[src/rtl/axi4_pkg.sv]
// Shared AXI4 types: burst and response encodings, write-master FSM states, default widths.
// Latency: n/a (types only).
// Backpressure: n/a.
package axi4_pkg;

  localparam int ID_W_DEF   = 4;
  localparam int ADDR_W_DEF = 32;
  localparam int DATA_W_DEF = 32;

  typedef enum logic [1:0] {
    FIXED = 2'd0,
    INCR  = 2'd1,
    WRAP  = 2'd2
  } burst_e;

  typedef enum logic [1:0] {
    OKAY   = 2'd0,
    EXOKAY = 2'd1,
    SLVERR = 2'd2,
    DECERR = 2'd3
  } resp_e;

  typedef enum logic [2:0] {
    IDLE = 3'd0,
    ADDR = 3'd1,
    DATA = 3'd2,
    RESP = 3'd3,
    DONE = 3'd4
  } wr_state_e;

endpackage

[src/rtl/axi4_burst_check.sv]
// Combinational legality check of an AXI4 burst (addr, len, size, burst).
// Latency: zero cycles, purely combinational.
// Backpressure: none; output follows inputs.
module axi4_burst_check
  import axi4_pkg::*;
#(
  parameter int ADDR_W = ADDR_W_DEF,
  parameter int STRB_W = DATA_W_DEF / 8
) (
  input  logic [ADDR_W-1:0] addr,
  input  logic [7:0]        len,
  input  logic [2:0]        size,
  input  logic [1:0]        burst,
  output logic              legal
);

  // Largest beat size the data bus can carry, as log2(bytes).
  localparam int SIZE_MAX = $clog2(STRB_W);

  logic [ADDR_W-1:0] align_mask;
  logic              aligned;
  logic              wrap_len_ok;
  logic              size_ok;
  logic              burst_ok;
  logic              is_wrap;

  // WRAP bursts need a power-of-two beat count and a beat-aligned start address.
  always_comb begin
    align_mask  = ~({ADDR_W{1'b1}} << size);
    aligned     = (addr & align_mask) == '0;
    wrap_len_ok = (len == 8'd1) || (len == 8'd3) || (len == 8'd7) || (len == 8'd15);
    size_ok     = size <= 3'(SIZE_MAX);
    burst_ok    = burst != 2'b11;
    is_wrap     = burst == WRAP;
    legal       = burst_ok && size_ok && (!is_wrap || (wrap_len_ok && aligned));
  end

endmodule

[src/rtl/axi4_write_master.sv]
// AXI4 write initiator: one burst command plus local beat stream -> AW/W/B, one rsp pulse per command.
// Latency: N-beat burst completes in N+3 cycles after accept with a zero-wait slave.
// Backpressure: W is pass-through (wr_ready = WREADY in DATA); AW held until AWREADY; rsp has none.
module axi4_write_master
  import axi4_pkg::*;
#(
  parameter int ID_W   = ID_W_DEF,
  parameter int ADDR_W = ADDR_W_DEF,
  parameter int DATA_W = DATA_W_DEF
) (
  input  logic                  ACLK,
  input  logic                  ARESETn,
  // command
  input  logic                  cmd_valid,
  output logic                  cmd_ready,
  input  logic [ID_W-1:0]       cmd_id,
  input  logic [ADDR_W-1:0]     cmd_addr,
  input  logic [7:0]            cmd_len,
  input  logic [2:0]            cmd_size,
  input  logic [1:0]            cmd_burst,
  // local beats
  input  logic                  wr_valid,
  output logic                  wr_ready,
  input  logic [DATA_W-1:0]     wr_data,
  input  logic [DATA_W/8-1:0]   wr_strb,
  // completion
  output logic                  rsp_valid,
  output logic [ID_W-1:0]       rsp_id,
  output logic [1:0]            rsp_resp,
  output logic                  rsp_id_err,
  // AXI write address
  output logic                  AWVALID,
  input  logic                  AWREADY,
  output logic [ID_W-1:0]       AWID,
  output logic [ADDR_W-1:0]     AWADDR,
  output logic [7:0]            AWLEN,
  output logic [2:0]            AWSIZE,
  output logic [1:0]            AWBURST,
  // AXI write data
  output logic                  WVALID,
  input  logic                  WREADY,
  output logic [ID_W-1:0]       WID,
  output logic [DATA_W-1:0]     WDATA,
  output logic [DATA_W/8-1:0]   WSTRB,
  output logic                  WLAST,
  // AXI write response
  output logic                  BREADY,
  input  logic                  BVALID,
  input  logic [ID_W-1:0]       BID,
  input  logic [1:0]            BRESP
);

  wr_state_e  state;
  logic [7:0] beat_cnt;
  logic       cmd_legal;
  logic       in_data;

  axi4_burst_check #(
    .ADDR_W (ADDR_W),
    .STRB_W (DATA_W / 8)
  ) u_burst_check (
    .addr  (cmd_addr),
    .len   (cmd_len),
    .size  (cmd_size),
    .burst (cmd_burst),
    .legal (cmd_legal)
  );

  // W channel is a straight pass-through, gated so nothing leaks outside DATA.
  always_comb begin
    in_data   = state == DATA;
    cmd_ready = state == IDLE;
    WVALID    = in_data && wr_valid;
    wr_ready  = in_data && WREADY;
    WDATA     = wr_data;
    WSTRB     = wr_strb;
    WID       = AWID;
    WLAST     = beat_cnt == AWLEN;
  end

  // Transaction FSM with registered AW/B/rsp outputs; the AW* registers double as the captured command.
  always_ff @(posedge ACLK or negedge ARESETn) begin
    if (!ARESETn) begin
      state      <= IDLE;
      beat_cnt   <= 8'd0;
      AWVALID    <= 1'b0;
      AWID       <= '0;
      AWADDR     <= '0;
      AWLEN      <= 8'd0;
      AWSIZE     <= 3'd0;
      AWBURST    <= 2'd0;
      BREADY     <= 1'b0;
      rsp_valid  <= 1'b0;
      rsp_id     <= '0;
      rsp_resp   <= 2'd0;
      rsp_id_err <= 1'b0;
    end else begin
      rsp_valid <= 1'b0;
      case (state)
        IDLE: begin
          if (cmd_valid) begin
            AWID     <= cmd_id;
            AWADDR   <= cmd_addr;
            AWLEN    <= cmd_len;
            AWSIZE   <= cmd_size;
            AWBURST  <= cmd_burst;
            beat_cnt <= 8'd0;
            if (cmd_legal) begin
              AWVALID <= 1'b1;
              state   <= ADDR;
            end else begin
              // Rejected locally: report SLVERR without touching the bus.
              rsp_id     <= cmd_id;
              rsp_resp   <= SLVERR;
              rsp_id_err <= 1'b0;
              rsp_valid  <= 1'b1;
              state      <= DONE;
            end
          end
        end
        ADDR: begin
          if (AWREADY) begin
            AWVALID <= 1'b0;
            state   <= DATA;
          end
        end
        DATA: begin
          if (WVALID && WREADY) begin
            beat_cnt <= beat_cnt + 8'd1;
            if (WLAST) begin
              BREADY <= 1'b1;
              state  <= RESP;
            end
          end
        end
        RESP: begin
          if (BVALID) begin
            BREADY     <= 1'b0;
            rsp_id     <= AWID;
            rsp_resp   <= BRESP;
            rsp_id_err <= BID != AWID;
            rsp_valid  <= 1'b1;
            state      <= DONE;
          end
        end
        DONE:    state <= IDLE;
        default: state <= IDLE;
      endcase
    end
  end

endmodule
[config.mk]
export PLATFORM = ihp-sg13g2
export DESIGN_NAME = axi4_write_master
export DESIGN_NICKNAME = d
export VERILOG_FILES = /design/src/rtl/axi4_pkg.sv /design/src/rtl/axi4_burst_check.sv /design/src/rtl/axi4_write_master.sv
export SDC_FILE = /design/constraint.sdc
export NUM_CORES = 1
export LEC_CHECK = 0
export ABC_AREA = 1
export BUFFER_PORTS_ARGS = -buffer_cell sg13g2_buf_1
export CAP_MARGIN = 10
export CORE_UTILIZATION = 50
export DETAILED_ROUTE_END_ITERATION = 16
export PLACE_DENSITY = 0.89
export SYNTH_ARGS = -nofsm -noshare
export SYNTH_HDL_FRONTEND = slang
export SYNTH_HIERARCHICAL = 1
export SYNTH_SLANG_ARGS = --single-unit
[constraint.sdc]
create_clock -name ACLK -period 2.45 [get_ports ACLK]
set_input_delay 0.3675 -clock ACLK [delete_from_list [all_inputs] [get_ports ACLK]]
set_output_delay 0.3675 -clock ACLK [all_outputs]
set_load 0.01 [all_outputs]
* Word-level counts from Yosys, hierarchy flattened *
Index checks and enable logic that the tools add are counted.

word-level totals
  register bits after elaboration = 70
  input port bits = 98
  output and inout port bits = 103
  word-level logic and storage cells = 93

operators by class
  $add $sub $neg = 1
  order comparisons = 1
  equal/unequal tests = 18
  shift operators = 1
  muxes and demuxes = 34
  bitwise gates (word level) = 2
  reduce and logical (&&, ||, !) cells = 23

operators with widths
  cell                                                                   number
  32-bit AND                                                             1
  32-bit zero test                                                       1
  32-bit NOT                                                             1
  32-bit by 3-bit left shift with 32-bit output, first input constant    1
  3-bit two-way mux                                                      6
  8-bit two-way mux                                                      2
  8-bit one-hot mux with 2 select lines                                  1
  1-bit two-way mux                                                      12
  4-bit two-way mux                                                      3
  2-bit != test, second input constant                                   6
  3-bit one-hot mux with 4 select lines                                  1
  4-bit AND reduction                                                    3
  8-bit by 1-bit adder with 8-bit output, second input constant          1
  8-bit by 1-bit equality test with 1-bit output, second input constant  1
  8-bit by 2-bit equality test with 1-bit output, second input constant  1
  8-bit by 3-bit equality test with 1-bit output, second input constant  1
  8-bit by 4-bit equality test with 1-bit output, second input constant  1
  8-bit equality test                                                    1
  1-bit one-hot mux with 2 select lines                                  4
  4-bit one-hot mux with 2 select lines                                  1
  2-bit nonzero test                                                     4
  3-bit by 2-bit equality test with 1-bit output, second input constant  2
  1-bit logical AND                                                      6
  2-bit two-way mux                                                      3
  12 further kinds                                                       16

* Depth between registers and ports, before layout *
Gate-level depths: netlist of run 1.

  word-level depth = 10
  mapped depth = 11
  mapped depth without buffers = 11

* Cells and area by module *
Netlist of run 1, hierarchy kept.

by module, submodules not included
  module             times used  cells an instance  area an instance (um^2)  seq. area each (um^2)
  axi4_write_master  1           300                5842.4                   3429.2
  axi4_burst_check   1           20                 181.4                    0.0

* Worst setup path after synthesis of run 1 *
Ideal clock, no wire load.

  path kind = input port to flip-flop
  from = input port cmd_len[2]
  to = register rsp_resp[1]
  setup time = 0.126 ns
  arrival time = 1.170 ns
  required time = 2.324 ns
  path slack = 1.153 ns
  cell stages on the path = 10
  path buffers = 1
  cell sequence = inv_1 -> nand2_1 -> nor2b_2 -> nand2_2 -> a21oi_2 -> nor2b_1 -> nor4_2 -> buf_8 -> o21ai_1 -> o21ai_1

on the way
  longest elaborated chain between the ends = 9
  elaborated cells between the ends (all ways) = 12
  those cells by class = eq/ne: 5; reduce/logical: 7

RTL lines
  item                                                                                                              line                      RTL
  from (decl)                                                                                                       axi4_write_master.sv:18   input logic [7:0] cmd_len,
  8-bit by 1-bit equality test with 1-bit output or 8-bit by 2-bit equality test with 1-bit output (tied branches)  axi4_burst_check.sv:31    wrap_len_ok = (len == 8'd1) || (len == 8'd3) || (len == 8'd7) || (len == 8'd15);
  1-bit logical OR (2 in a row)                                                                                     axi4_burst_check.sv:31
  1-bit logical OR (*)                                                                                              axi4_burst_check.sv:31
  1-bit logical AND (*)                                                                                             axi4_burst_check.sv:35    legal = burst_ok && size_ok && (!is_wrap || (wrap_len_ok && aligned));
  1-bit logical OR (*)                                                                                              axi4_burst_check.sv:35
  1-bit logical AND (*)                                                                                             axi4_burst_check.sv:35
  via cmd_legal                                                                                                     axi4_write_master.sv:55   logic cmd_legal;
  2-bit != test (no line) (*)                                                                                       --
  4-bit AND reduction (no line) (*)                                                                                 --
  to (signal assigned)                                                                                              axi4_write_master.sv:95   rsp_resp <= 2'd0;
  to (signal assigned)                                                                                              axi4_write_master.sv:114  rsp_resp <= SLVERR;
  to (signal assigned)                                                                                              axi4_write_master.sv:140  rsp_resp <= BRESP;
  to (decl)                                                                                                         axi4_write_master.sv:29   output logic [1:0] rsp_resp,

The timed path passes the listed nets; every way through them passes the cells marked *.
A chain may end at the register's enable or synchronous reset.

* Worst setup path in the final report of run 1 *
  from = register state[2]
  to = output port WVALID

on the way
  longest elaborated chain between the ends = 2

RTL lines
  item                                            line                      RTL
  from (decl)                                     axi4_write_master.sv:53   wr_state_e state;
  from (signal assigned)                          axi4_write_master.sv:84   state <= IDLE;
  from (signal assigned)                          axi4_write_master.sv:110  state <= ADDR;
  from (signal assigned)                          axi4_write_master.sv:117  state <= DONE;
  3-bit by 2-bit equality test with 1-bit output  axi4_write_master.sv:71   in_data = state == DATA;
  1-bit logical AND                               axi4_write_master.sv:73   WVALID = in_data && wr_valid;
  to (decl)                                       axi4_write_master.sv:40   output logic WVALID,

Every way passes these cells.

==> impl_metrics.json, run 1 <==
{
  "status": "finished, violations left",
  "violations": "fanout limit",
  "die_w_um": 145,
  "synth-seq-cells": 70,
  "grt_max_degree": 17,
  "grt_pass1_vias": 2675,
  "worstMarginPinSlew_ns": 0.298,
  "yosysTopAreaCell": "dfrbpq_1",
  "p_switching_mw": 1.18,
  "worstPathArrival_ns": 1.17,
  "synthesis.area_um2": 6020,
  "worstPathMaxFanout": 5,
  "fanout_violations": 1,
  "viasPerCell": 5.50,
  "dieArea_um2": 21000,
  "cts_sinks": 70,
  "syn_area_per_cell_um2": 18.8,
  "initial_core_util": 0.520,
  "hpwl_mm": 9.59,
  "place_congestion": 0.551,
  "powerDensity_nw_per_um2": 636,
  "power.share.combinational": 0.267,
  "synth_warnings": 4,
  "fin_util": 0.617,
  "antenna_found_initial": 0,
  "cts_root_buffer": "buf_4",
  "fillCellCount": 593,
  "drtIter0Drc": 130,
  "wl_mm": 11.6,
  "floorplan.rows": 28,
  "h-tree-depth": 4,
  "cts_tree": "built",
  "vdd_drop_max_mv": 7.68,
  "yosys-top-cells-area": "dfrbpq_1 57%, mux2_1 14%, buf_1 4.8%, nand2_1 2.9%, xnor2_1 2.9%",
  "start_kind": "flop",
  "intPower_mw": 3.37,
  "setup_viol": 0,
  "first_pass_iters": 4,
  "drv_slew": 0,
  "n_antenna_cell": 0,
  "finClkSkew_ns": 0.00328,
  "layout-drive-gt1-share": 0.0893,
  "rsz0062_at_grt": "false",
  "netlist.area_leader.share": 0.569,
  "worstPathCellList": "nor2_2 > inv_1 > nor2_1 > inv_1 > nor2_1 > buf_1",
  "swShare": 0.259,
  "io_pins": 201,
  "ys_types": 27,
  "die_height_um": 145,
  "critical_path.max_stage_delay_ns": 0.20,
  "cts_resized": 0,
  "postCtsSetupBuffers": 0,
  "period_minus_slack_ns": 1.54,
  "cp.required_ns": 2.08,
  "num_vias": 2465,
  "nNetsFinal": 538,
  "endpoint_kind": "output pin",
  "clock_path_buffers": 2,
  "yosysMostFrequentCell": "dfrbpq_1",
  "p_leak_nw": 321,
  "grt_overflow": 0,
  "numPortBuffers": 128,
  "power.share.clock": 0.179,
  "final.setup.tns_ns": 0,
  "crit_family": "simple AND/OR/NAND/NOR gates",
  "core-area_um2": 11600,
  "slowest_stage": "dfrbpq_1",
  "crit_buf_inv": 3,
  "slew-limit-headroom": 0.881,
  "clk_latency_ns": 0.32,
  "fin_crit_sh": 0.629,
  "area_growth_pct": 18.7,
  "syn_inst": 320,
  "max_cap_viol_count": 0,
  "clock.fmax_mhz": 649,
  "cts_hold_buffers": 0,
  "seqPwrFrac": 0.554,
  "grt_usage": 0.0761,
  "tap_cells": 0,
  "clkTransAtPathRegs_ns": 0.03,
  "grt_pass1_wl_mm": 17.8,
  "drtAntennaViolNets": 0,
  "ys_seq_area_frac": 0.569,
  "syn_nets": 418,
  "synthFlopType": "dfrbpq_1",
  "cts_made_buffers": 17,
  "wl_per_cell_um": 26.0,
  "hp-class": "input pin to flop",
  "drc": 0,
  "synth_common_cells": "70 x dfrbpq_1, 45 x mux2_1, 40 x buf_1, 28 x inv_1, 24 x nand2_1",
  "crit_type": "flop to output pin",
  "hold_viol_final": 0
}
==> placed cells by master, fill, tap and decap left out, drive strengths merged, types with 4 or more instances in the layout <==
| cell | instances |
|---|---|
| nand3 | 6 |
| inv | 42 |
| nand2 | 29 |
| mux2 | 45 |
| dfrbpq | 70 |
| buf | 166 |
| xnor2 | 12 |
| o21ai | 17 |
| nor2 | 30 |
| nand4 | 4 |
| a21oi | 15 |
==> routing by layer <==
layer   up-vias  track usage  wire (µm)
Metal4        0      0.00284        188
Metal5        -            0          0
Metal1     1306            -          -
Metal3       50        0.117       4940
Metal2     1109        0.195       6510
==> logic make-up (layout without fill, tap and decap cells) <==
logic type	Yosys count	in the layout	synth area share
simple gates	80	80	0.117
buf+inv	80	208	0.0976
flops	70	70	0.569
mux	45	45	0.136
compound gates	33	33	0.0521
xor+xnor	12	12	0.0289
==> through the flow <==
| stage | cell area (µm²) | setup slack, ns | power, mW | std cells | hold slack, ns |
|---|---|---|---|---|---|
| after global placement | 6700 | 0.893 | 3.70 | 421 | 0.273 |
| after detailed placement | 6700 | 0.817 | 3.76 | 421 | 0.284 |
| after CTS | 7150 | 0.915 | 4.60 | 448 | 0.173 |
| after floorplan | 6020 | 1.15 | 3.32 | 320 | 0.287 |
| after global routing | 7150 | 0.789 | 4.81 | 448 | 0.177 |
| final | 7150 | 0.910 | 4.55 | 448 | 0.190 |
==> worst paths after layout <==
| path | to | cells after the start | slack, ns | start |
|---|---|---|---|---|
| hold reg to reg | BREADY | 2 | 0.29 | BREADY |
| setup / recovery | WVALID | 6 | 0.91 | state[2] |
| max in group asynchronous | AWSIZE[0] | 4 | 1.40 | ARESETn |
| min in group asynchronous | state[2] | 1 | 0.34 | ARESETn |
| setup reg to reg | AWADDR[4] | 7 | 1.05 | state[2] |
| hold / removal | AWVALID | 2 | 0.19 | AWREADY |
==> registers in the layout, indices dropped and copies added (netlist names), 2 cells and up <==
register / flops
AWADDR: 32
AWLEN: 8
beat_cnt: 8
AWID: 4
rsp_id: 4
AWSIZE: 3
state: 3
AWBURST: 2
rsp_resp: 2
==> power groups by stage <==
stage,Clock (mW),Sequential [mW],Combinational (mW)
after floorplan,0,2.59,0.729
after global placement,0,2.52,1.18
after detailed placement,0,2.54,1.23
after CTS,0.831,2.53,1.24
after global routing,0.888,2.57,1.35
final,0.815,2.52,1.22
==> area by class of cell <==
type	instances	area, µm²	share of cell area
Clock inverter	10	54.4	0.00761
Multi-Input combinational cell	170	2010	0.281
Timing Repair Buffer	149	1080	0.151
Inverter	32	185	0.0259
Sequential cell	70	3430	0.480
Clock buffer	17	392	0.0548
==> worst reg2reg max path: stages, from the launching register on <==
cell and delay (ns):
dfrbpq_1 0.20, nor2_2 0.11, nand2_2 0.09, inv_2 0.06
nand2_1 0.25, buf_2 0.21, buf_1 0.19, mux2_1 0.18
(Power assumes the default switching activity.)
==> run 2, diff against run 1 <==
- CORE_UTILIZATION: 50 -> 42
- PLACE_DENSITY: 0.89 -> 0.79
- clock period: 2.45 -> 1.4 ns (I/O delays scaled with it)
==> run 2 against run 1 <==
Effect of this change: the flow still finishes with violations (fanout limit); hold slack worse by 0.14 ns; flip-flop and latch count unchanged; final cell count up 1.3%; sequential share of layout area down 0.64 points; utilization down 9.8 points; critical path type unchanged.
==> impl_metrics.json, run 2 (synthesis gave the netlist of run 1 again) <==
{
  "period_minus_slack_ns": 1.27,
  "status": "finished, violations left",
  "io_pins": 201,
  "powerDensity_nw_per_um2": 1100,
  "drt-metal2-wl_mm": 7.02,
  "slew-limit-headroom": 0.901,
  "grt_max_degree": 17,
  "setup_viol": 0,
  "rsz0062_at_grt": "false",
  "cts_made_buffers": 17,
  "numPortBuffers": 128,
  "r2r_slack_ns": 0.19,
  "r2r_cells": 7,
  "grt_pass1_wl_mm": 18.3,
  "power.share.clock": 0.180,
  "drtIter0Drc": 123,
  "nNetsFinal": 544,
  "p_leak_nw": 462,
  "crit_family": "simple AND/OR/NAND/NOR gates",
  "n_antenna_cell": 0,
  "cts_root_buffer": "buf_4",
  "tap_cells": 0,
  "endpoint_kind": "output pin",
  "hp-start": "AWREADY",
  "whs_endpoint": "AWVALID",
  "largest_reg_flops": 32,
  "drv_slew": 0,
  "start_kind": "flop",
  "hold_viol_final": 0,
  "slowest_stage": "dfrbpq_1",
  "intPower_mw": 5.93,
  "regMostFlops": "AWADDR",
  "dieArea_um2": 24000,
  "worstPathArrival_ns": 1.06,
  "wl_mm": 12.0,
  "hpwl_mm": 9.92,
  "initial_core_util": 0.432,
  "cp.required_ns": 1.19,
  "grt_usage": 0.0694,
  "swShare": 0.260,
  "reg_top3": "AWADDR (32), AWLEN (8), beat_cnt (8)",
  "drtAntennaViolNets": 0,
  "max_cap_viol_count": 0,
  "rr_startpoint": "state[0]",
  "power.share.combinational": 0.268,
  "clk_latency_ns": 0.33,
  "routed-wl-metal3_mm": 4.79,
  "wl_per_cell_um": 26.5,
  "viasPerCell": 5.48,
  "crit_buf_inv": 3,
  "clock.fmax_mhz": 790,
  "antenna_found_initial": 0,
  "area_growth_pct": 20.3,
  "finClkSkew_ns": 0.00412,
  "holdPathStages": 2,
  "metal4WireLength_um": 201,
  "clkTransAtPathRegs_ns": 0.03,
  "drc": 0,
  "worstPathCellList": "nor2_2 > inv_1 > nor2_2 > inv_1 > nor2_1 > buf_1",
  "worstPathMaxFanout": 5,
  "violations": "fanout limit",
  "cts_tree": "built",
  "multi_input_area_um2": 2010,
  "cts_sinks": 70,
  "first_pass_iters": 5,
  "num_vias": 2490,
  "hp-class": "input pin to flop",
  "core-area_um2": 13900,
  "grt_pass1_vias": 2648,
  "h-tree-depth": 4,
  "die_height_um": 155,
  "grt_overflow": 0,
  "die_w_um": 155,
  "vdd_drop_max_mv": 18.7,
  "p_switching_mw": 2.08,
  "cts_hold_buffers": 0,
  "layout_commonest_cell": "buf_1",
  "clock_path_buffers": 2,
  "fanout_violations": 1,
  "place_congestion": 0.549,
  "seqPwrFrac": 0.552,
  "r2r-end": "AWADDR[10]",
  "critical_path.max_stage_delay_ns": 0.22,
  "final_cell_mix": "146 x buf_1, 70 x dfrbpq_1, 45 x mux2_1",
  "fillCellCount": 789,
  "floorplan.rows": 31,
  "fin_crit_sh": 0.905,
  "layout-drive-gt1-share": 0.110,
  "worstMarginPinSlew_ns": 0.249,
  "fin_util": 0.520,
  "crit_type": "flop to output pin",
  "final-seq-area_um2": 3430,
  "final.setup.tns_ns": 0
}
## run 2: timing repair
item                       CTS  global route
setup buffers                0             0
resized for setup            0             2
setup endpoints to repair    0             3
## run 2: how the worst max path moves through the flow
stage | start | endpoint | slack [ns] | depth (start not counted)
after CTS | state[0] | wr_ready | 0.05 | 6
after global routing | state[0] | wr_ready | 0.02 | 6
after global placement | cmd_len[2] | rsp_id[1] | 0.14 | 11
after detailed placement | cmd_len[2] | rsp_id[2] | 0.09 | 11
final | state[0] | wr_ready | 0.13 | 6
after floorplan | cmd_len[2] | rsp_resp[1] | 0.26 | 10
## run 2: routing by layer
layer,global-route usage,vias up,part of all wire
Metal1,-,1324,-
Metal2,0.190,1110,0.58
Metal3,0.0979,54,0.40
Metal4,0.00134,2,0.017
Metal5,0,-,0.00025
## run 2: area by class of cell
type	count	area share
Timing Repair Buffer	155	0.162
Inverter	32	0.0255
Clock buffer	17	0.0541
Clock inverter	10	0.00751
Multi-Input combinational cell	170	0.278
Sequential cell	70	0.473
## run 2: power by group through the flow
| stage | clock network [mW] | logic (mW) | registers (mW) |
|---|---|---|---|
| finish | 1.44 | 2.15 | 4.42 |
| global route | 1.56 | 2.41 | 4.51 |
| CTS | 1.46 | 2.18 | 4.44 |
| detailed placement | 0 | 2.17 | 4.46 |
| global placement | 0 | 2.10 | 4.43 |
| floorplan | 0 | 1.28 | 4.53 |
## run 2: per-stage QoR
| stage | hold WS, ns | cells | power, mW | cell area [µm²] | setup slack (ns) |
|---|---|---|---|---|---|
| after floorplan | 0.282 | 320 | 5.80 | 6020 | 0.261 |
| after global placement | 0.275 | 427 | 6.53 | 6790 | 0.140 |
| after detailed placement | 0.285 | 427 | 6.62 | 6790 | 0.0928 |
| after CTS | 0.0388 | 454 | 8.08 | 7240 | 0.0520 |
| after global routing | 0.0335 | 454 | 8.47 | 7250 | 0.0169 |
| final | 0.0455 | 454 | 8.01 | 7250 | 0.134 |
